$ cat src/rtl/alu_pkg.sv
// rtl/alu_pkg.sv - shared constants for the ALU and its sequencing front-end
// Contents: default datapath width, ALU opcode encodings, front-end FSM state encoding.
package alu_pkg;

    localparam int DEF_WIDTH = 32;

    localparam logic [2:0] OP_ADD = 3'b000;
    localparam logic [2:0] OP_SUB = 3'b001;
    localparam logic [2:0] OP_NOT = 3'b010;
    localparam logic [2:0] OP_AND = 3'b011;
    localparam logic [2:0] OP_OR  = 3'b100;
    localparam logic [2:0] OP_XOR = 3'b101;
    localparam logic [2:0] OP_SHL = 3'b110;
    localparam logic [2:0] OP_SHR = 3'b111;

    typedef enum logic [1:0] {
        ST_IDLE = 2'd0,
        ST_EXEC = 2'd1,
        ST_RESP = 2'd2
    } seq_state_t;

endpackage

$ cat src/rtl/alu_seq_ctrl_if.sv
// rtl/alu_seq_ctrl_if.sv - command and result handshake bundle of the ALU front-end
// Signals: cmd_valid/cmd_ready/cmd_op/cmd_a/cmd_b/cmd_use_acc (command channel),
//          res_valid/res_ready/res_data/res_zero/res_neg (result channel).
// Modports: master = host side, slave = alu_seq_ctrl side.
interface alu_seq_ctrl_if
    import alu_pkg::*;
#(
    parameter int WIDTH = DEF_WIDTH
);
    logic             cmd_valid;
    logic             cmd_ready;
    logic [2:0]       cmd_op;
    logic [WIDTH-1:0] cmd_a;
    logic [WIDTH-1:0] cmd_b;
    logic             cmd_use_acc;

    logic             res_valid;
    logic             res_ready;
    logic [WIDTH-1:0] res_data;
    logic             res_zero;
    logic             res_neg;

    modport master (
        output cmd_valid, cmd_op, cmd_a, cmd_b, cmd_use_acc, res_ready,
        input  cmd_ready, res_valid, res_data, res_zero, res_neg
    );

    modport slave (
        input  cmd_valid, cmd_op, cmd_a, cmd_b, cmd_use_acc, res_ready,
        output cmd_ready, res_valid, res_data, res_zero, res_neg
    );
endinterface

$ cat src/rtl/alu_seq_ctrl.sv
// rtl/alu_seq_ctrl.sv - sequential command front-end for the combinational ALU
// Ports: clk, rst_n (sync active-low); bus (slave) carries the command and result handshakes;
//        acc_clr clears the accumulator; alu_in1/alu_in2/alu_opcode drive the ALU (registered);
//        alu_out is the ALU result; cmd_count counts consumed results (wraps).
module alu_seq_ctrl
    import alu_pkg::*;
#(
    parameter int WIDTH = DEF_WIDTH,
    parameter int CNT_W = 16
) (
    input  logic             clk,
    input  logic             rst_n,
    alu_seq_ctrl_if.slave    bus,
    input  logic             acc_clr,
    output logic [WIDTH-1:0] alu_in1,
    output logic [WIDTH-1:0] alu_in2,
    output logic [2:0]       alu_opcode,
    input  logic [WIDTH-1:0] alu_out,
    output logic [CNT_W-1:0] cmd_count
);
    seq_state_t       state;
    logic [WIDTH-1:0] acc;
    logic             cmd_ready_q;
    logic             res_valid_q;
    logic [WIDTH-1:0] res_data_q;
    logic             res_zero_q;
    logic             res_neg_q;

    assign bus.cmd_ready = cmd_ready_q;
    assign bus.res_valid = res_valid_q;
    assign bus.res_data  = res_data_q;
    assign bus.res_zero  = res_zero_q;
    assign bus.res_neg   = res_neg_q;

    always_ff @(posedge clk) begin
        if (!rst_n) begin
            state       <= ST_IDLE;
            acc         <= '0;
            alu_in1     <= '0;
            alu_in2     <= '0;
            alu_opcode  <= OP_ADD;
            cmd_ready_q <= 1'b1;
            res_valid_q <= 1'b0;
            res_data_q  <= '0;
            res_zero_q  <= 1'b1;
            res_neg_q   <= 1'b0;
            cmd_count   <= '0;
        end else begin
            // Clear is a default; the EXEC capture below overrides it.
            if (acc_clr) begin
                acc <= '0;
            end

            case (state)
                ST_IDLE: begin
                    if (bus.cmd_valid) begin
                        // A simultaneous clear makes the accumulator operand read as 0.
                        if (bus.cmd_use_acc) begin
                            alu_in1 <= acc_clr ? '0 : acc;
                        end else begin
                            alu_in1 <= bus.cmd_a;
                        end
                        alu_in2     <= bus.cmd_b;
                        alu_opcode  <= bus.cmd_op;
                        cmd_ready_q <= 1'b0;
                        state       <= ST_EXEC;
                    end
                end

                ST_EXEC: begin
                    // The ALU has had one full period on the registered operands.
                    res_data_q  <= alu_out;
                    acc         <= alu_out;
                    res_zero_q  <= (alu_out == '0);
                    res_neg_q   <= alu_out[WIDTH-1];
                    res_valid_q <= 1'b1;
                    state       <= ST_RESP;
                end

                ST_RESP: begin
                    if (bus.res_ready) begin
                        cmd_count   <= cmd_count + 1'b1;
                        res_valid_q <= 1'b0;
                        cmd_ready_q <= 1'b1;
                        state       <= ST_IDLE;
                    end
                end

                default: begin
                    res_valid_q <= 1'b0;
                    cmd_ready_q <= 1'b1;
                    state       <= ST_IDLE;
                end
            endcase
        end
    end
endmodule

$ cat src/flat_wrapper.sv
// flat-port wrapper written by rule: the top's interface ports become plain ports
module alu_seq_ctrl_flat import alu_pkg::*;
#(
    parameter int WIDTH = DEF_WIDTH,
    parameter int CNT_W = 16
)
  (clk, rst_n, acc_clr, alu_in1, alu_in2, alu_opcode, alu_out, cmd_count, bus_cmd_valid, bus_cmd_op, bus_cmd_a, bus_cmd_b, bus_cmd_use_acc, bus_res_ready, bus_cmd_ready, bus_res_valid, bus_res_data, bus_res_zero, bus_res_neg);
  alu_seq_ctrl_if #(.WIDTH(WIDTH)) bus_i ();
  input  logic clk;
  input  logic rst_n;
  input  logic acc_clr;
  output logic [WIDTH-1:0] alu_in1;
  output logic [WIDTH-1:0] alu_in2;
  output logic [2:0] alu_opcode;
  input  logic [WIDTH-1:0] alu_out;
  output logic [CNT_W-1:0] cmd_count;
  input wire logic [$bits(bus_i.cmd_valid)-1:0] bus_cmd_valid;
  input wire logic [$bits(bus_i.cmd_op)-1:0] bus_cmd_op;
  input wire logic [$bits(bus_i.cmd_a)-1:0] bus_cmd_a;
  input wire logic [$bits(bus_i.cmd_b)-1:0] bus_cmd_b;
  input wire logic [$bits(bus_i.cmd_use_acc)-1:0] bus_cmd_use_acc;
  input wire logic [$bits(bus_i.res_ready)-1:0] bus_res_ready;
  output wire logic [$bits(bus_i.cmd_ready)-1:0] bus_cmd_ready;
  output wire logic [$bits(bus_i.res_valid)-1:0] bus_res_valid;
  output wire logic [$bits(bus_i.res_data)-1:0] bus_res_data;
  output wire logic [$bits(bus_i.res_zero)-1:0] bus_res_zero;
  output wire logic [$bits(bus_i.res_neg)-1:0] bus_res_neg;
  assign bus_i.cmd_valid = bus_cmd_valid;
  assign bus_i.cmd_op = bus_cmd_op;
  assign bus_i.cmd_a = bus_cmd_a;
  assign bus_i.cmd_b = bus_cmd_b;
  assign bus_i.cmd_use_acc = bus_cmd_use_acc;
  assign bus_i.res_ready = bus_res_ready;
  assign bus_cmd_ready = bus_i.cmd_ready;
  assign bus_res_valid = bus_i.res_valid;
  assign bus_res_data = bus_i.res_data;
  assign bus_res_zero = bus_i.res_zero;
  assign bus_res_neg = bus_i.res_neg;
  alu_seq_ctrl #(.WIDTH(WIDTH), .CNT_W(CNT_W)) u_core (.clk(clk), .rst_n(rst_n), .bus(bus_i), .acc_clr(acc_clr), .alu_in1(alu_in1), .alu_in2(alu_in2), .alu_opcode(alu_opcode), .alu_out(alu_out), .cmd_count(cmd_count));
endmodule
$ cat config.mk
export PLATFORM = ihp-sg13g2
export DESIGN_NAME = alu_seq_ctrl_flat
export DESIGN_NICKNAME = d
export VERILOG_FILES = /design/src/rtl/alu_pkg.sv /design/src/rtl/alu_seq_ctrl_if.sv /design/src/rtl/alu_seq_ctrl.sv /design/src/flat_wrapper.sv
export SDC_FILE = /design/constraint.sdc
export NUM_CORES = 1
export LEC_CHECK = 0
export ABC_CLOCK_PERIOD_IN_PS = 1850
export BUFFER_PORTS_ARGS = -buffer_cell sg13g2_buf_2
export CAP_MARGIN = 20
export CORE_ASPECT_RATIO = 1.4
export CORE_UTILIZATION = 50
export CTS_CLUSTER_SIZE = 4
export DETAILED_ROUTE_END_ITERATION = 6
export HOLD_SLACK_MARGIN = 0.15
export MAX_ROUTING_LAYER = Metal4
export PLACE_DENSITY = 0.76
export REMOVE_ABC_BUFFERS = 1
export SYNTH_ARGS = -nofsm -noshare
export SYNTH_HDL_FRONTEND = slang
export SYNTH_SLANG_ARGS = --single-unit
$ cat constraint.sdc
create_clock -name clk -period 1.85 [get_ports clk]
set_clock_uncertainty 0.2 [all_clocks]
set_input_delay 0.185 -clock clk [delete_from_list [all_inputs] [get_ports clk]]
set_output_delay 0.185 -clock clk [all_outputs]
set_load 0.02 [all_outputs]
$ cat ihp-sg13g2_excerpts/config.mk
# Excerpt of ihp-sg13g2/config.mk
# The design's config.mk overrides what is set with ?=.
export DONT_USE_CELLS += \
sg13g2_lgcp_1 \
sg13g2_sighold \
sg13g2_slgcp_1 \
sg13g2_dfrbp_2
export IO_PLACER_V ?= Metal2
export IO_PLACER_H ?= Metal3
export MIN_ROUTING_LAYER    ?= Metal2
export MAX_ROUTING_LAYER    ?= Metal5
$ cat ihp-sg13g2_excerpts/tech.lef
# Excerpt of ihp-sg13g2/lef/sg13g2_tech.lef
LAYER Metal1
  TYPE ROUTING ;
  DIRECTION HORIZONTAL ;
  PITCH 0.42 ;
  WIDTH 0.16 ;
END Metal1
LAYER Metal2
  TYPE ROUTING ;
  DIRECTION VERTICAL ;
  PITCH 0.48 ;
  WIDTH 0.20 ;
END Metal2
LAYER Metal3
  TYPE ROUTING ;
  DIRECTION HORIZONTAL ;
  PITCH 0.42 ;
  WIDTH 0.20 ;
END Metal3
LAYER Metal4
  TYPE ROUTING ;
  DIRECTION VERTICAL ;
  PITCH 0.48 ;
  WIDTH 0.20 ;
END Metal4
LAYER Metal5
  TYPE ROUTING ;
  DIRECTION HORIZONTAL ;
  PITCH 0.42 ;
  WIDTH 0.20 ;
END Metal5
# Excerpt of ihp-sg13g2/lef/sg13g2_stdcell.lef
SITE CoreSite
  CLASS CORE ;
  SIZE 0.48 BY 3.78 ;
END CoreSite
$ cat ihp-sg13g2_excerpts/setRC.tcl
# Excerpt of ihp-sg13g2/setRC.tcl
# kohm/um and pF/um, for estimates until the routed wires are extracted.
set_layer_rc -layer Metal2 -resistance 2.53519E-03 -capacitance 1.69121E-04
set_layer_rc -layer Metal3 -resistance 1.54329E-03 -capacitance 1.82832E-04
set_layer_rc -layer Metal4 -resistance 6.31424E-04 -capacitance 1.66454E-04
set_layer_rc -layer Metal5 -resistance 6.84051E-04 -capacitance 8.57431E-05
set_wire_rc -signal -resistance 2.07259E-03 -capacitance 1.73072E-04
set_wire_rc -clock -resistance 2.48603E-03 -capacitance 1.44812E-04
$ cat ihp-sg13g2_excerpts/cells.lib
/* Parts of the Liberty data used for synthesis and timing (excerpt, values as in the source). It
   holds, for a selection of cell families, the type with the most instances after synthesis of the
   first run. Some cells of the worst setup path after synthesis of the first run are included. Some
   of that path's arcs have their delay table, in full. Where several tables fit an arc's edges, the
   slowest sets its delay; tables that set no delay on this path are left out. Further tables are
   examples, with their first few index points only. Everything else is left out. */
/* ihp-sg13g2/lib/sg13g2_stdcell_typ_1p20V_25C.lib */
library (sg13g2_stdcell_typ_1p20V_25C) {
  delay_model : table_lookup;
  capacitive_load_unit (1,pf);
  leakage_power_unit : "1pW";
  time_unit : "1ns";
  voltage_unit : "1V";
  nom_temperature : 25;
  nom_voltage : 1.2;
  operating_conditions (sg13g2_stdcell_typ_1p20V_25C) {
    process : 1;
    temperature : 25;
    voltage : 1.2;
  }
  lu_table_template (TIMING_DELAY_7x7ds1) {
    variable_1 : input_net_transition;
    variable_2 : total_output_net_capacitance;
  }
  power_lut_template (passive_POWER_7x1ds1) {
    variable_1 : input_transition_time;
  }
  cell (sg13g2_a21oi_1) {
    area : 9.072;
    cell_leakage_power : 114.477;
    pin (Y) {
      direction : "output";
      function : "!((A1*A2)+B1)";
      max_capacitance : 0.3;
    }
    pin (A1) {
      direction : "input";
      capacitance : 0.00301392;
      rise_capacitance : 0.00298592;
      fall_capacitance : 0.00304192;
    }
    pin (A2) {
      direction : "input";
      capacitance : 0.00304949;
      rise_capacitance : 0.00309582;
      fall_capacitance : 0.00300316;
    }
    pin (B1) {
      direction : "input";
      capacitance : 0.00287829;
      rise_capacitance : 0.0029488;
      fall_capacitance : 0.00280779;
    }
  }
  cell (sg13g2_buf_1) {
    area : 7.2576;
    cell_leakage_power : 110.317;
    pin (X) {
      direction : "output";
      function : "A";
      max_capacitance : 0.3;
    }
    pin (A) {
      direction : "input";
      capacitance : 0.00226339;
      rise_capacitance : 0.00229273;
      fall_capacitance : 0.00223405;
    }
  }
  cell (sg13g2_dfrbpq_1) {
    area : 48.9888;
    cell_leakage_power : 510.516;
    pin (Q) {
      direction : "output";
      function : "IQ";
      max_capacitance : 0.3;
      timing () {
        related_pin : "CLK";
        timing_sense : non_unate;
        timing_type : rising_edge;
        cell_rise (TIMING_DELAY_7x7ds1) {
          index_1 ("0.0186, 0.0966, 0.174, 0.3294, 0.6408, 1.263, 2.5074");
          index_2 ("0.001, 0.0234, 0.039, 0.0648, 0.108, 0.18, 0.3");
          values ( \
            "0.156312, 0.221556, 0.264872, 0.336742, 0.456284, 0.655461, 0.98727", \
            "0.193883, 0.259702, 0.303134, 0.374646, 0.494267, 0.693571, 1.02603", \
            "0.219552, 0.28525, 0.328671, 0.400172, 0.519756, 0.718981, 1.05283", \
            "0.258003, 0.323679, 0.367198, 0.438686, 0.558207, 0.75734, 1.0894", \
            "0.313349, 0.378983, 0.422406, 0.494019, 0.613563, 0.812697, 1.14462", \
            "0.389671, 0.455303, 0.498808, 0.570266, 0.689911, 0.889149, 1.22102", \
            "0.492522, 0.55849, 0.601935, 0.673454, 0.793027, 0.992345, 1.32417" \
          );
        }
      }
    }
    pin (CLK) {
      direction : "input";
      capacitance : 0.00276968;
      rise_capacitance : 0.00296935;
      fall_capacitance : 0.00253673;
      internal_power () {
        rise_power (passive_POWER_7x1ds1) {
          index_1 ("0.0186, 0.0966");
          values ( \
            "0.0110468, 0.0106605" \
          );
        }
      }
    }
    pin (D) {
      direction : "input";
      capacitance : 0.00141962;
      rise_capacitance : 0.00140953;
      fall_capacitance : 0.00142972;
    }
    pin (RESET_B) {
      direction : "input";
      capacitance : 0.00508666;
      rise_capacitance : 0.00509659;
      fall_capacitance : 0.00507838;
    }
    ff (IQ,IQN) {
      clear : "RESET_B'";
      clocked_on : "CLK";
      next_state : "D";
    }
  }
  cell (sg13g2_mux2_1) {
    area : 18.144;
    pin (X) {
      direction : "output";
      function : "(!S*A0)+(S*A1)";
      max_capacitance : 0.3;
      timing () {
        related_pin : "S";
        timing_sense : negative_unate;
        timing_type : combinational;
        when : "(A0 * !A1)";
        cell_rise (TIMING_DELAY_7x7ds1) {
          index_1 ("0.0186, 0.0966, 0.174, 0.3294, 0.6408, 1.263, 2.5074");
          index_2 ("0.001, 0.0234, 0.039, 0.0648, 0.108, 0.18, 0.3");
          values ( \
            "0.115562, 0.184804, 0.228487, 0.300162, 0.420002, 0.619189, 0.950864", \
            "0.148863, 0.218209, 0.261906, 0.333675, 0.453421, 0.652689, 0.984593", \
            "0.169573, 0.238893, 0.282511, 0.354227, 0.473924, 0.673092, 1.00505", \
            "0.198968, 0.268352, 0.312032, 0.383808, 0.503451, 0.702602, 1.03451", \
            "0.239616, 0.309238, 0.352924, 0.424786, 0.544443, 0.743686, 1.07545", \
            "0.291374, 0.361519, 0.405289, 0.477068, 0.596893, 0.796155, 1.12786", \
            "0.354329, 0.426147, 0.46997, 0.541779, 0.661602, 0.861093, 1.19323" \
          );
        }
      }
    }
    pin (A0) {
      direction : "input";
      capacitance : 0.00278055;
      rise_capacitance : 0.00282301;
      fall_capacitance : 0.00273808;
    }
    pin (A1) {
      direction : "input";
      capacitance : 0.00288461;
      rise_capacitance : 0.0029269;
      fall_capacitance : 0.00284232;
    }
    pin (S) {
      direction : "input";
      capacitance : 0.00505031;
      rise_capacitance : 0.00509659;
      fall_capacitance : 0.00500403;
    }
  }
  cell (sg13g2_nand2_1) {
    area : 7.2576;
    cell_leakage_power : 81.2456;
    pin (Y) {
      direction : "output";
      function : "!(A*B)";
      max_capacitance : 0.3;
    }
    pin (A) {
      direction : "input";
      capacitance : 0.00288593;
      rise_capacitance : 0.00292764;
      fall_capacitance : 0.00284422;
    }
    pin (B) {
      direction : "input";
      capacitance : 0.00297812;
      rise_capacitance : 0.00309603;
      fall_capacitance : 0.0028602;
    }
  }
  cell (sg13g2_nor2_1) {
    area : 7.2576;
    cell_leakage_power : 82.9235;
    pin (Y) {
      direction : "output";
      function : "!(A+B)";
      max_capacitance : 0.3;
    }
    pin (A) {
      direction : "input";
      capacitance : 0.00304068;
      rise_capacitance : 0.00301218;
      fall_capacitance : 0.00306918;
    }
    pin (B) {
      direction : "input";
      capacitance : 0.00291906;
      rise_capacitance : 0.00299277;
      fall_capacitance : 0.00284534;
    }
  }
}
# Word level (Yosys, flattened, before mapping)
# Cells that the tools add are included.
[classes] add_sub_neg=1 n_eq_ne=4 mux=11 n_bitwise=2 n_reduce_logical=7
[ops] op="two-way mux 32 bit" n=3
[ops] op="zero test 32 bit" n=1
[ops] op="adder 16 x 1 -> 16 bit, second input constant" n=1
[ops] op="AND reduction 2 bit" n=4
[ops] op="case mux 1 bit (3 select lines)" n=2
[ops] op="case mux 2 bit (3 select lines)" n=1
[ops] op="two-way mux 2 bit" n=2
[ops] op="!= test 2 bit, second input constant" n=2
[ops] op="two-way mux 1 bit" n=3
[ops] op="AND reduction 3 bit" n=1
[ops] op="equality test 2 x 1 -> 1 bit, second input constant" n=1
[ops] op="equality test 2 bit, second input constant" n=1
[ops] op="zero test 2 bit" n=1
[ops] op="inverter 1 bit" n=2
[totals] register_bits=153 in_bits=105 wordCells=36

# Longest topological paths before layout
# Gate-level depths: netlist of the first run.
[depth] word_depth=3 ltp_mapped=7 mapped_depth_nobuf=4

# Worst setup path before layout of the first run
# No wires, ideal clock.
[synth_timing] kind="register to register" start="register u_core.cmd_count[3]" end="register u_core.cmd_count[15]" setup_time_ps=118 t_arrival_ps=1041 required_ps=1532 setup_slack_ps=492 path_stages_with_launch=7 path_cell_list="dfrbpq_1 -> and4_1 -> buf_8 -> and4_1 -> buf_8 -> nand4_1 -> mux2_1"
[synth_between] elab_chain_len=1
[synth_rtl] element="start: declaration" line_no="alu_seq_ctrl.sv:19" rtl="output logic [CNT_W-1:0] cmd_count"
[synth_rtl] element="start signal: assignment" line_no="alu_seq_ctrl.sv:82" rtl="cmd_count <= cmd_count + 1'b1;"
[synth_rtl] element="adder 16 x 1 -> 16 bit" line_no="alu_seq_ctrl.sv:82"
# Every way passes these cells.
# A chain may end at the register's enable or synchronous reset.

# Worst setup path after layout of the first run
[layout_timing] start="input port bus_cmd_valid" end="register u_core.alu_in1[2]"
[layout_between] elab_chain_len=1
[layout_rtl] element="start: declaration" line_no="flat_wrapper.sv:17" rtl="input wire logic [$bits(bus_i.cmd_valid)-1:0] bus_cmd_valid;"
[layout_rtl] element="AND reduction 2 bit (no line)"
[layout_rtl] element="end signal: assignment" line_no="alu_seq_ctrl.sv:59" rtl="alu_in1 <= acc_clr ? '0 : acc;"
[layout_rtl] element="end signal: assignment" line_no="alu_seq_ctrl.sv:61" rtl="alu_in1 <= bus.cmd_a;"
[layout_rtl] element="end: declaration" line_no="alu_seq_ctrl.sv:15" rtl="output logic [WIDTH-1:0] alu_in1,"
# Every way passes these cells.

# The excerpt's cells in the synthesized netlist of the first run
[synth_cells_by_type] cell_type="dfrbpq_1" n=152 total_area_um2=7446.3
[synth_cells_by_type] cell_type="a21oi_1" n=105 total_area_um2=952.6
[synth_cells_by_type] cell_type="nand2_1" n=102 total_area_um2=740.3
[synth_cells_by_type] cell_type="nor2_1" n=43 total_area_um2=312.1
[synth_cells_by_type] cell_type="buf_1" n=38 total_area_um2=275.8
[synth_cells_by_type] cell_type="mux2_1" n=2 total_area_um2=36.3
[synth_cells_by_type] cell_type="types not in the excerpt (23)" n=295 total_area_um2=3271.4
[synth_cells_by_type] cell_type="total" n=737 total_area_um2=13034.6

# Slew, load and delay along the worst setup path after synthesis of the first run
# No wires, ideal clock.
[synth_path_start] kind="register to register" launch_clk_at_ns=0.0000
[synth_arcs] cell_type="dfrbpq_1" pins="CLK -> Q" edges="rise -> rise" input_transition_ns=0.0000 fanout=4 output_load_pF=0.0312 arc_delay_ns=0.2342 out_arrival_ns=0.2342
[synth_arcs] cell_type="and4_1" pins="C -> X" edges="rise -> rise" input_transition_ns=0.1346 fanout=1 output_load_pF=0.0087 arc_delay_ns=0.2035 out_arrival_ns=0.4377
[synth_arcs] cell_type="buf_8" pins="A -> X" edges="rise -> rise" input_transition_ns=0.0624 fanout=5 output_load_pF=0.0145 arc_delay_ns=0.0824 out_arrival_ns=0.5202
[synth_arcs] cell_type="and4_1" pins="C -> X" edges="rise -> rise" input_transition_ns=0.0229 fanout=1 output_load_pF=0.0087 arc_delay_ns=0.1659 out_arrival_ns=0.6861
[synth_arcs] cell_type="buf_8" pins="A -> X" edges="rise -> rise" input_transition_ns=0.0606 fanout=6 output_load_pF=0.0204 arc_delay_ns=0.0839 out_arrival_ns=0.7700
[synth_arcs] cell_type="nand4_1" pins="D -> Y" edges="rise -> fall" input_transition_ns=0.0257 fanout=1 output_load_pF=0.0050 arc_delay_ns=0.1172 out_arrival_ns=0.8872
[synth_arcs] cell_type="mux2_1" pins="S -> X" edges="fall -> rise" input_transition_ns=0.1087 fanout=1 output_load_pF=0.0014 arc_delay_ns=0.1534 out_arrival_ns=1.0405
[synth_path_end] t_arrival_ns=1.0405 required_ns=1.5323 setup_slack_ns=0.4918

==> results of run 1 <==
[timing repair]
item | in CTS | in global routing
endpoints found under the setup margin | 0 | 42
resized for setup | 0 | 10
endpoints found under the hold margin | 149 | 5
hold buffers | 241 | 7
[where the power goes]
part	internal (mW)	switching (mW)
combinational	0.613	0.565
sequential	4.66	0.0786
clock	2.58	1.31
[metal layers]
layer   part of all wire (%)  wire length (um)  GRT usage [%]
Metal2                    49             23670          41.37
Metal3                    38             18710          20.38
Metal4                    13              6262          2.442
Metal5                     0                 0              -
[kinds of logic after synthesis]
family	count (synthesis)	share of synthesized area (%)
flops	152	57.13
compound gates	114	7.962
buf+inv	71	5.345
other cells	1	0.05568
simple gates	388	28.23
xor+xnor	9	1.002
mux	2	0.2784
[worst max path at each step]
stage,slack [ns],startpoint,to
global route,-0.06,bus_cmd_valid,u_core.alu_in1[2]
floorplan,-2.65,u_core.state[0],u_core.alu_in1[0]
finish,0.005,bus_cmd_valid,u_core.alu_in1[2]
CTS,0.005,bus_cmd_valid,u_core.alu_in1[0]
detailed placement,0.45,bus_cmd_valid,u_core.alu_in1[1]
global placement,0.47,bus_cmd_valid,u_core.alu_in2[3]
[cell type report]
type                       instances  area [um^2]  area share [%]
sequential                       152         7450           34.01
inverter                           6        32.66          0.1491
clock inverter                     8        43.55          0.1988
multi-input combinational        513         4895           22.35
timing repair buffer             569         6878           31.40
tie                              152         1103           5.036
clock buffer                      49         1504           6.866
[worst register-to-register path, stage delays in order, from the launching register on]
cell           delay [ns]
dfrbpq_2             0.22
nand2b_1             0.19
buf_8                0.14
buf_2                0.14
nand3b_1             0.21
a21oi_1              0.15
dlygate4sd3_1        0.45
[registers in the layout, indices dropped and copies added, names as in the netlist]
register and flops:
u_core.acc 32, u_core.alu_in1 32, u_core.alu_in2 32, u_core.alu_opcode 3, u_core.bus.cmd_ready 1, u_core.bus.res_data 31, u_core.bus.res_neg 1, u_core.bus.res_valid 1
u_core.bus.res_zero 1, u_core.cmd_count 16, u_core.state 2
[cell usage in the layout (no fill, tap or decap)]
| cell type | synthesis | layout |
|---|---|---|
| a21o_1 | 1 | 1 |
| a21oi_1 | 105 | 105 |
| and2_1 | 7 | 7 |
| and2_2 | 1 | 1 |
| and3_1 | 33 | 33 |
| and3_2 | 1 | 1 |
| and4_1 | 4 | 4 |
| buf_1 | 38 | 80 |
| buf_16 | 1 | 16 |
| buf_2 | 18 | 236 |
| buf_4 | 1 | 2 |
| buf_8 | 7 | 37 |
| dfrbpq_1 | 152 | 150 |
| dfrbpq_2 | 0 | 2 |
| dlygate4sd3_1 | 0 | 247 |
| inv_1 | 6 | 14 |
| mux2_1 | 2 | 2 |
| nand2_1 | 102 | 102 |
| nand2b_1 | 70 | 70 |
| nand3_1 | 4 | 4 |
| nand3b_1 | 66 | 66 |
| nand4_1 | 10 | 10 |
| nor2_1 | 43 | 43 |
| nor2b_1 | 3 | 2 |
| nor2b_2 | 1 | 2 |
| nor3_1 | 35 | 34 |
| nor3_2 | 0 | 1 |
| nor4_1 | 8 | 8 |
| o21ai_1 | 8 | 8 |
| tiehi | 1 | 152 |
| xnor2_1 | 3 | 3 |
| xor2_1 | 6 | 6 |
==> flow_summary.toml, run 1 <==
[layout]
drive_gt1_share_pct = 20.57
syn2layout_area_growth_pct = 68.07
layout.cells.non_filler = 1449
final_cell_area_um2 = 21910
final_util_pct = 85.33
num_antenna_cells = 0
nFillCells = 771
finalNetCount = 1548

[drt]
vias = 8866
drt-pass1-iter-count = 5
avgViaCountPerCell = 6.119
drc = 0
wl_mm = 48.64
ant_nets = 0
first_iter_violations = 881
routedWlPerCell_um = 33.57

[synth]
ys_ff_latch = 152
netlist-cell-type-count = 29
yosysMostFrequentCell = "dfrbpq_1"
synth_top_area_share_pct = 57.13
syn_avg_cell_area_um2 = 17.69
yosys_warnings = 1
syn_area_um2 = 13030
synth_common_cells = "dfrbpq_1, a21oi_1, nand2_1"
yosys-top-cells-area = "dfrbpq_1, a21oi_1, nand3b_1, nand2_1, nand2b_1"
yosysTopAreaCell = "dfrbpq_1"
dominantRegCellSynth = "dfrbpq_1"
yosysSeqAreaShare_pct = 57.13
synth_cells = 737

[sta]
fin_crit_sh_pct = 99.76
finalSetupViolCount = 0
hold_ws_ns = 0.1344
fin_ws_ns = 0.004519
period_needed_ns = 1.845
finalHoldViolations = 0
fanout_violations = 1
slew_viol_final = 0
tns_ns = 0
fmax_mhz = 541.9
worst_pin_slew_ns = 0.3684
maxSlewHeadroom_pct = 85.31

[worst_setup_path]
reg2reg_depth = 6
crit_cells = 10
critPathLaunchType = "input port"
cp_top_family = "buffers and inverters"
path_buf_inv = 7
crit_chain = "dlygate4sd3_1 > buf_2 > inv_1 > nor3_2 > buf_8 > buf_1 > buf_1 > nor2_1 > nor3_1 > dlygate4sd3_1"
cp_slowest_stage_delay_ns = 0.44
crit_arrival_ns = 1.89
r2r_end = "u_core.acc[12]"
crit_type = "input port to flop"
cp-end-kind = "flop"
worst_ep_required_time_ns = 1.90
slowest_stage = "dlygate4sd3_1"
r2r_start = "u_core.state[1]"
cp_max_fo = 8
reg2reg_slack_ns = 0.03

[run_status]
failed_checks = "fanout limit"
status = "complete, but fails checks"

[floorplan]
fp.dieArea_um2 = 38760
tap_cells = 0
fp.dieW_um = 171.5
core-area_um2 = 25670
rows = 50
boundaryPins = 224
initial_core_util_pct = 50.77
fp.dieH_um = 226.0

[cts]
cts-root-buf = "buf_8"
cts_buffers = 49
cts_sinks = 152
cts_tree = "done"
cts_setup_buffers = 0
cts_buffer_depth = 3
clock_latency_ns = 0.38
clkSlewWorstSetupHoldPaths_ns = 0.03
cts_max_level = 5

[pwr]
peakVddDrop_mv = 5.582
p_per_area_nw_per_um2 = 447.5
p_total_mw = 9.804
p_leak_nw = 477.7

[place]
dp_hpwl_mm = 23.18
dp_slack_ns = 0.4469
place_area_um2 = 16300
dp.cells = 1145
gp_congestion = 0.6687
place.port_buffers = 223

[global_route]
grt_use_total_pct = 21.32
overflow = 0
grt_pass1_vias = 8456
antenna_found_initial = 0
grt_pass1_wl_mm = 66.87
grt_max_degree = 17

[min_path]
whs_path_depth = 2
hold_class = "flop to flop"
hold_path_startpoint = "u_core.alu_in1[25]"
min_to = "u_core.alu_in1[25]"

[flow_run]
drv_cap = 0
Power figures use the tool's default switching activity.
==> inputs of run 2 (changes only) <==
--- a/config.mk
+++ b/config.mk
@@ -16,6 +16,7 @@
 export MAX_ROUTING_LAYER = Metal4
 export PLACE_DENSITY = 0.76
 export REMOVE_ABC_BUFFERS = 1
+export SETUP_SLACK_MARGIN = 0.5
 export SYNTH_ARGS = -nofsm -noshare
 export SYNTH_HDL_FRONTEND = slang
 export SYNTH_SLANG_ARGS = --single-unit
==> run 2 against run 1 <==
  * The run still ends with fanout limit unresolved
  * Sequential share of layout area decreased by 0.10 points
  * Count of clock-buffer cells in the layout stayed put
  * Cell count rose by 0.35%
  * Combinational power hardly changed
  * Flip-flop and latch count stayed put
  * Final area up 0.31%
  * Register-to-register slack improved by 0.51 ns
  * Non-clock buffer count increased by 4
  * Critical path type unchanged
  * Largest cell class unchanged
  * Largest power group unchanged
==> flow_summary.toml, run 2 (synthesis gave the netlist of run 1 again) <==
[sta]
rsz0062_at_grt = "false"
finalHoldViolations = 0
maxSlewHeadroom_pct = 87.30
finalSetupViolCount = 0
worst_pin_slew_ns = 0.3185
tns_ns = 0
fin_crit_sh_pct = 74.00
hold_ws_ns = 0.08684
fmax_mhz = 730.5
slew_viol_final = 0
period_needed_ns = 1.369
fanout_violations = 1

[flow_run]
drv_cap = 0

[place]
dp_hpwl_mm = 23.18
place_area_um2 = 16300
place.port_buffers = 223
gp_congestion = 0.6687
dp.cells = 1145

[worst_setup_path]
cp-end-kind = "flop"
worstSetupStartpoint = "acc_clr"
critPathLaunchType = "input port"
worst_ep_required_time_ns = 1.83
r2r_start = "u_core.state[0]"
cp_max_fo = 8
crit_type = "input port to flop"
crit_arrival_ns = 1.35

[drt]
route.metal3.wl_mm = 18.16
vias = 8638
routedWlPerCell_um = 31.57
dr_wl_metal4_mm = 5.174
drc = 0
ant_nets = 0
routedLengthmetal2_mm = 22.57
first_iter_violations = 747
avgViaCountPerCell = 5.941
drt-pass1-iter-count = 5
wl_mm = 45.90

[layout]
layout_commonest_cell = "buf_2"
top_regs = "u_core.acc x32, u_core.alu_in1 x32, u_core.alu_in2 x32"
layout.cells.non_filler = 1454
syn2layout_area_growth_pct = 68.58
drive_gt1_share_pct = 22.37
final_cell_area_um2 = 21970
layout_common_cells = "buf_2, dlygate4sd3_1, tiehi"
final_util_pct = 85.59
finalNetCount = 1552

[cts]
cts_buffers = 49
cts_buffer_depth = 3
cts-root-buf = "buf_8"
clkSlewWorstSetupHoldPaths_ns = 0.03
cts_sinks = 152
cts_tree = "done"
cts_max_level = 5
cts_hold_buf = 241
clock_latency_ns = 0.37

[floorplan]
fp.dieH_um = 226.0
core-area_um2 = 25670
boundaryPins = 224
rows = 50
tap_cells = 0
initial_core_util_pct = 50.77
fp.dieArea_um2 = 38760
fp.dieW_um = 171.5

[pwr]
p_per_area_nw_per_um2 = 442.6
p_leak_nw = 481.3
peakVddDrop_mv = 25.85

[run_status]
failed_checks = "fanout limit"
status = "complete, but fails checks"

[min_path]
hold_class = "input port to flop"
hold_path_startpoint = "bus_cmd_valid"

[global_route]
antenna_found_initial = 1
grt_pass1_vias = 8523
grt_use_total_pct = 21.34
overflow = 0
grt_pass1_wl_mm = 66.98
grt_max_degree = 17
run 2: changes by cell type in the layout (fill, tap and decap cells not counted), sizes merged:
cell | before | now
antennanp | 0 | 1
buf | 371 | 381
dlygate4sd3 | 247 | 241
run 2: stage by stage:
step / worst slack (ns) / total power [mW]
6_report: 0.4811 / 9.727
5_1_grt: 0.4757 / 9.945
4_1_cts: 0.4975 / 9.505
3_5_place_dp: 0.4469 / 5.466
3_3_place_gp: 0.4732 / 5.455
2_1_floorplan: -2.648 / 5.201
run 2: cell type report:
cell class / instances / area (um^2)
flip-flops and latches: 152 / 7450
repair buffers: 573 / 6897
multi-input cells: 513 / 4937
fillers: 736 / 3700
clock buffers: 49 / 1504
tie cells: 152 / 1103
clock inverters: 8 / 43.55
inverters: 6 / 34.47
diodes: 1 / 5.443
run 2: repair_timing:
item / CTS / global route
gates cloned: 0 / 0
resized for setup: 3 / 33
setup endpoints to repair: 38 / 115
setup buffers: 0 / 10
endpoints found under the hold margin: 149 / 5
pin swaps: 0 / 4
run 2: worst max-delay path: stages:
cell	delay, ns
dlygate4sd3_1	0.36
buf_2	0.14
buf_1	0.17
nand3b_1	0.13
and3_1	0.12
nor3_1	0.23
run 2: report_power, final:
group          total (mW)  switching, mW  internal, mW
registers            4.72         0.0657          4.66
clock network        3.85           1.27          2.58
logic                1.16          0.555         0.604
total                9.73           1.89          7.84
run 2: final timing paths:
| check | end | cells after the start | slack, ns |
|---|---|---|---|
| max | u_core.alu_in1[9] | 6 | 0.48 |
| min | u_core.alu_in1[21] | 7 | 0.09 |
| max reg2reg | u_core.alu_in2[30] | 7 | 0.54 |
| min reg2reg | u_core.alu_in1[21] | 2 | 0.13 |
run 2: per-layer routing:
metal	global-route usage, %	share of wire, %
Metal4	3.139	11
Metal5	-	0
Metal2	40.39	49
Metal3	20.66	40
==> inputs of run 3 (changes only) <==
--- a/config.mk
+++ b/config.mk
@@ -5,11 +5,11 @@
 export SDC_FILE = /design/constraint.sdc
 export NUM_CORES = 1
 export LEC_CHECK = 0
-export ABC_CLOCK_PERIOD_IN_PS = 1850
+export ABC_CLOCK_PERIOD_IN_PS = 1210
 export BUFFER_PORTS_ARGS = -buffer_cell sg13g2_buf_2
 export CAP_MARGIN = 20
 export CORE_ASPECT_RATIO = 1.4
-export CORE_UTILIZATION = 50
+export CORE_UTILIZATION = 48
 export CTS_CLUSTER_SIZE = 4
 export DETAILED_ROUTE_END_ITERATION = 6
 export HOLD_SLACK_MARGIN = 0.15
==> constraint.sdc (replaced) <==
create_clock -name clk -period 1.21 [get_ports clk]
set_clock_uncertainty 0.2 [all_clocks]
set_input_delay 0.121 -clock clk [delete_from_list [all_inputs] [get_ports clk]]
set_output_delay 0.121 -clock clk [all_outputs]
set_load 0.02 [all_outputs]
==> run 3 against run 2 <==
  * The run ends with hold timing, fanout limit, setup timing unresolved
  * Power increased by 66%
  * Worst hold slack got worse by 0.31 ns
  * Flip-flop and latch count unchanged
  * Critical endpoint is now u_core.bus.res_zero
  * Largest cell class is now buffers
  * Largest power group unchanged
==> flow_summary.toml, run 3 (synthesis gave the netlist of run 1 again) <==
[worst_setup_path]
crit_arrival_ns = 1.47
r2r_start = "u_core.state[1]"
crit_chain = "buf_2 > dlygate4sd3_1 > nor4_1 > buf_1 > nand4_1 > nor3_2 > nand2b_1"
r2r_end = "u_core.cmd_count[15]"
crit_type = "input port to flop"
worst_ep_required_time_ns = 1.26
reg2reg_depth = 5
cp-end-kind = "flop"
cp_max_fo = 2
critPathLaunchType = "input port"
reg2reg_slack_ns = -0.14
slowest_stage = "dlygate4sd3_1"
cp_slowest_stage_delay_ns = 0.44

[floorplan]
rows = 51
boundaryPins = 224
core-area_um2 = 26740
initial_core_util_pct = 48.74
fp.dieH_um = 230.0
fp.dieArea_um2 = 40080
fp.dieW_um = 174.3
tap_cells = 0

[min_path]
whs_path_depth = 3
hold_path_startpoint = "alu_out[5]"
min_to = "u_core.acc[5]"
hold_class = "input port to flop"

[sta]
fmax_mhz = 705.6
rsz0062_at_grt = "true"
fanout_violations = 1
finalHoldViolations = 40
finalSetupViolCount = 39
tns_ns = -1.727
hold_ws_ns = -0.2188
slew_viol_final = 0
worst_pin_slew_ns = 0.2671
fin_crit_sh_pct = 117.1
maxSlewHeadroom_pct = 89.35
period_needed_ns = 1.417
fin_ws_ns = -0.2072

[cts]
clock_latency_ns = 0.38
cts_tree = "done"
clkSlewWorstSetupHoldPaths_ns = 0.03
cts_max_level = 5
cts_buffer_depth = 3
cts-root-buf = "buf_8"
cts_buffers = 49
cts_sinks = 152

[layout]
seq_area_um2 = 7659
num_antenna_cells = 0
multi_input_area_um2 = 5915
final_cell_area_um2 = 25690
nFillCells = 359
drive_gt1_share_pct = 47.85
syn2layout_area_growth_pct = 97.09
finalNetCount = 1585
top_regs = "u_core.acc x32, u_core.alu_in1 x32, u_core.alu_in2 x32"
layout_common_cells = "buf_1, buf_8, tiehi"
layout_commonest_cell = "buf_1"

[place]
dp_hpwl_mm = 24.16
place.port_buffers = 223
dp_slack_ns = -0.1465
place_area_um2 = 16950
gp_congestion = 0.7263

[drt]
routedWlPerCell_um = 43.56
wl_mm = 64.74
ant_nets = 0
vias = 10086
drt-pass1-iter-count = 5
drc = 0
avgViaCountPerCell = 6.787
first_iter_violations = 1425

[pwr]
peakVddDrop_mv = 10.16
p_leak_nw = 474.2
p_total_mw = 16.14
p_per_area_nw_per_um2 = 628.1

[global_route]
grt_pass1_vias = 8693
grt_pass1_wl_mm = 71.51
grt_use_total_pct = 22.79
overflow = 0
grt_max_degree = 17
antenna_found_initial = 0

[run_status]
status = "complete, but fails checks"
failed_checks = "hold timing, fanout limit, setup timing"

[flow_run]
drv_cap = 0
-- run 3: stage by stage --
step | utilization (%) | hold WS (ns) | cells
2_1_floorplan | - | -0.01364 | 823
3_3_place_gp | 63.39 | 0.08173 | 1180
3_5_place_dp | 63.39 | 0.08599 | 1180
4_1_cts | 88.00 | -0.2834 | 1410
5_1_grt | 96.06 | -0.2583 | 1486
6_report | 96.06 | -0.2188 | 1486
-- run 3: power by group --
| group | internal [mW] | switching (mW) |
|---|---|---|
| logic | 1.44 | 1.18 |
| registers | 7.18 | 0.177 |
| clock network | 3.95 | 2.20 |
-- run 3: worst max-delay path by stage --
| stage | depth (start not counted) | slack (ns) | endpoint | startpoint |
|---|---|---|---|---|
| 4_1_cts | 6 | 0.04 | u_core.alu_in1[23] | u_core.state[0] |
| 3_5_place_dp | 5 | -0.15 | u_core.alu_in1[28] | u_core.state[0] |
| 3_3_place_gp | 5 | -0.04 | u_core.alu_in1[25] | u_core.state[0] |
| 5_1_grt | 7 | -0.20 | u_core.bus.res_zero | alu_out[10] |
| 2_1_floorplan | 3 | -3.29 | u_core.alu_in1[0] | u_core.state[0] |
| 6_report | 7 | -0.21 | u_core.bus.res_zero | alu_out[10] |
-- run 3: what timing repair did --
item                                    4_1_cts  5_1_grt
setup buffers                               106       65
gates resized for setup                     412      188
hold endpoints to repair                    152      146
endpoints found under the setup margin      271      271
hold buffers                                 67       11
pin swaps                                    79       63
-- run 3: per-layer routing --
| layer | wire [um] | part of all wire (%) | global-route usage [%] |
|---|---|---|---|
| Metal5 | 0 | 0 | - |
| Metal4 | 10040 | 16 | 2.838 |
| Metal3 | 24540 | 38 | 21.44 |
| Metal2 | 30160 | 47 | 44.56 |
-- run 3: area by class of cell --
cell class	count	share of cell area, %
clock buffer	49	5.855
tie	152	4.294
sequential	152	29.81
clock inverter	8	0.1695
timing repair buffer	606	36.72
multi-input combinational	513	23.02
inverter	6	0.1271
-- run 3: worst max-delay path: cells and delay by family --
family / cells / cell delay (ns)
buf+inv: 3 / 0.66
simple gates: 4 / 0.70
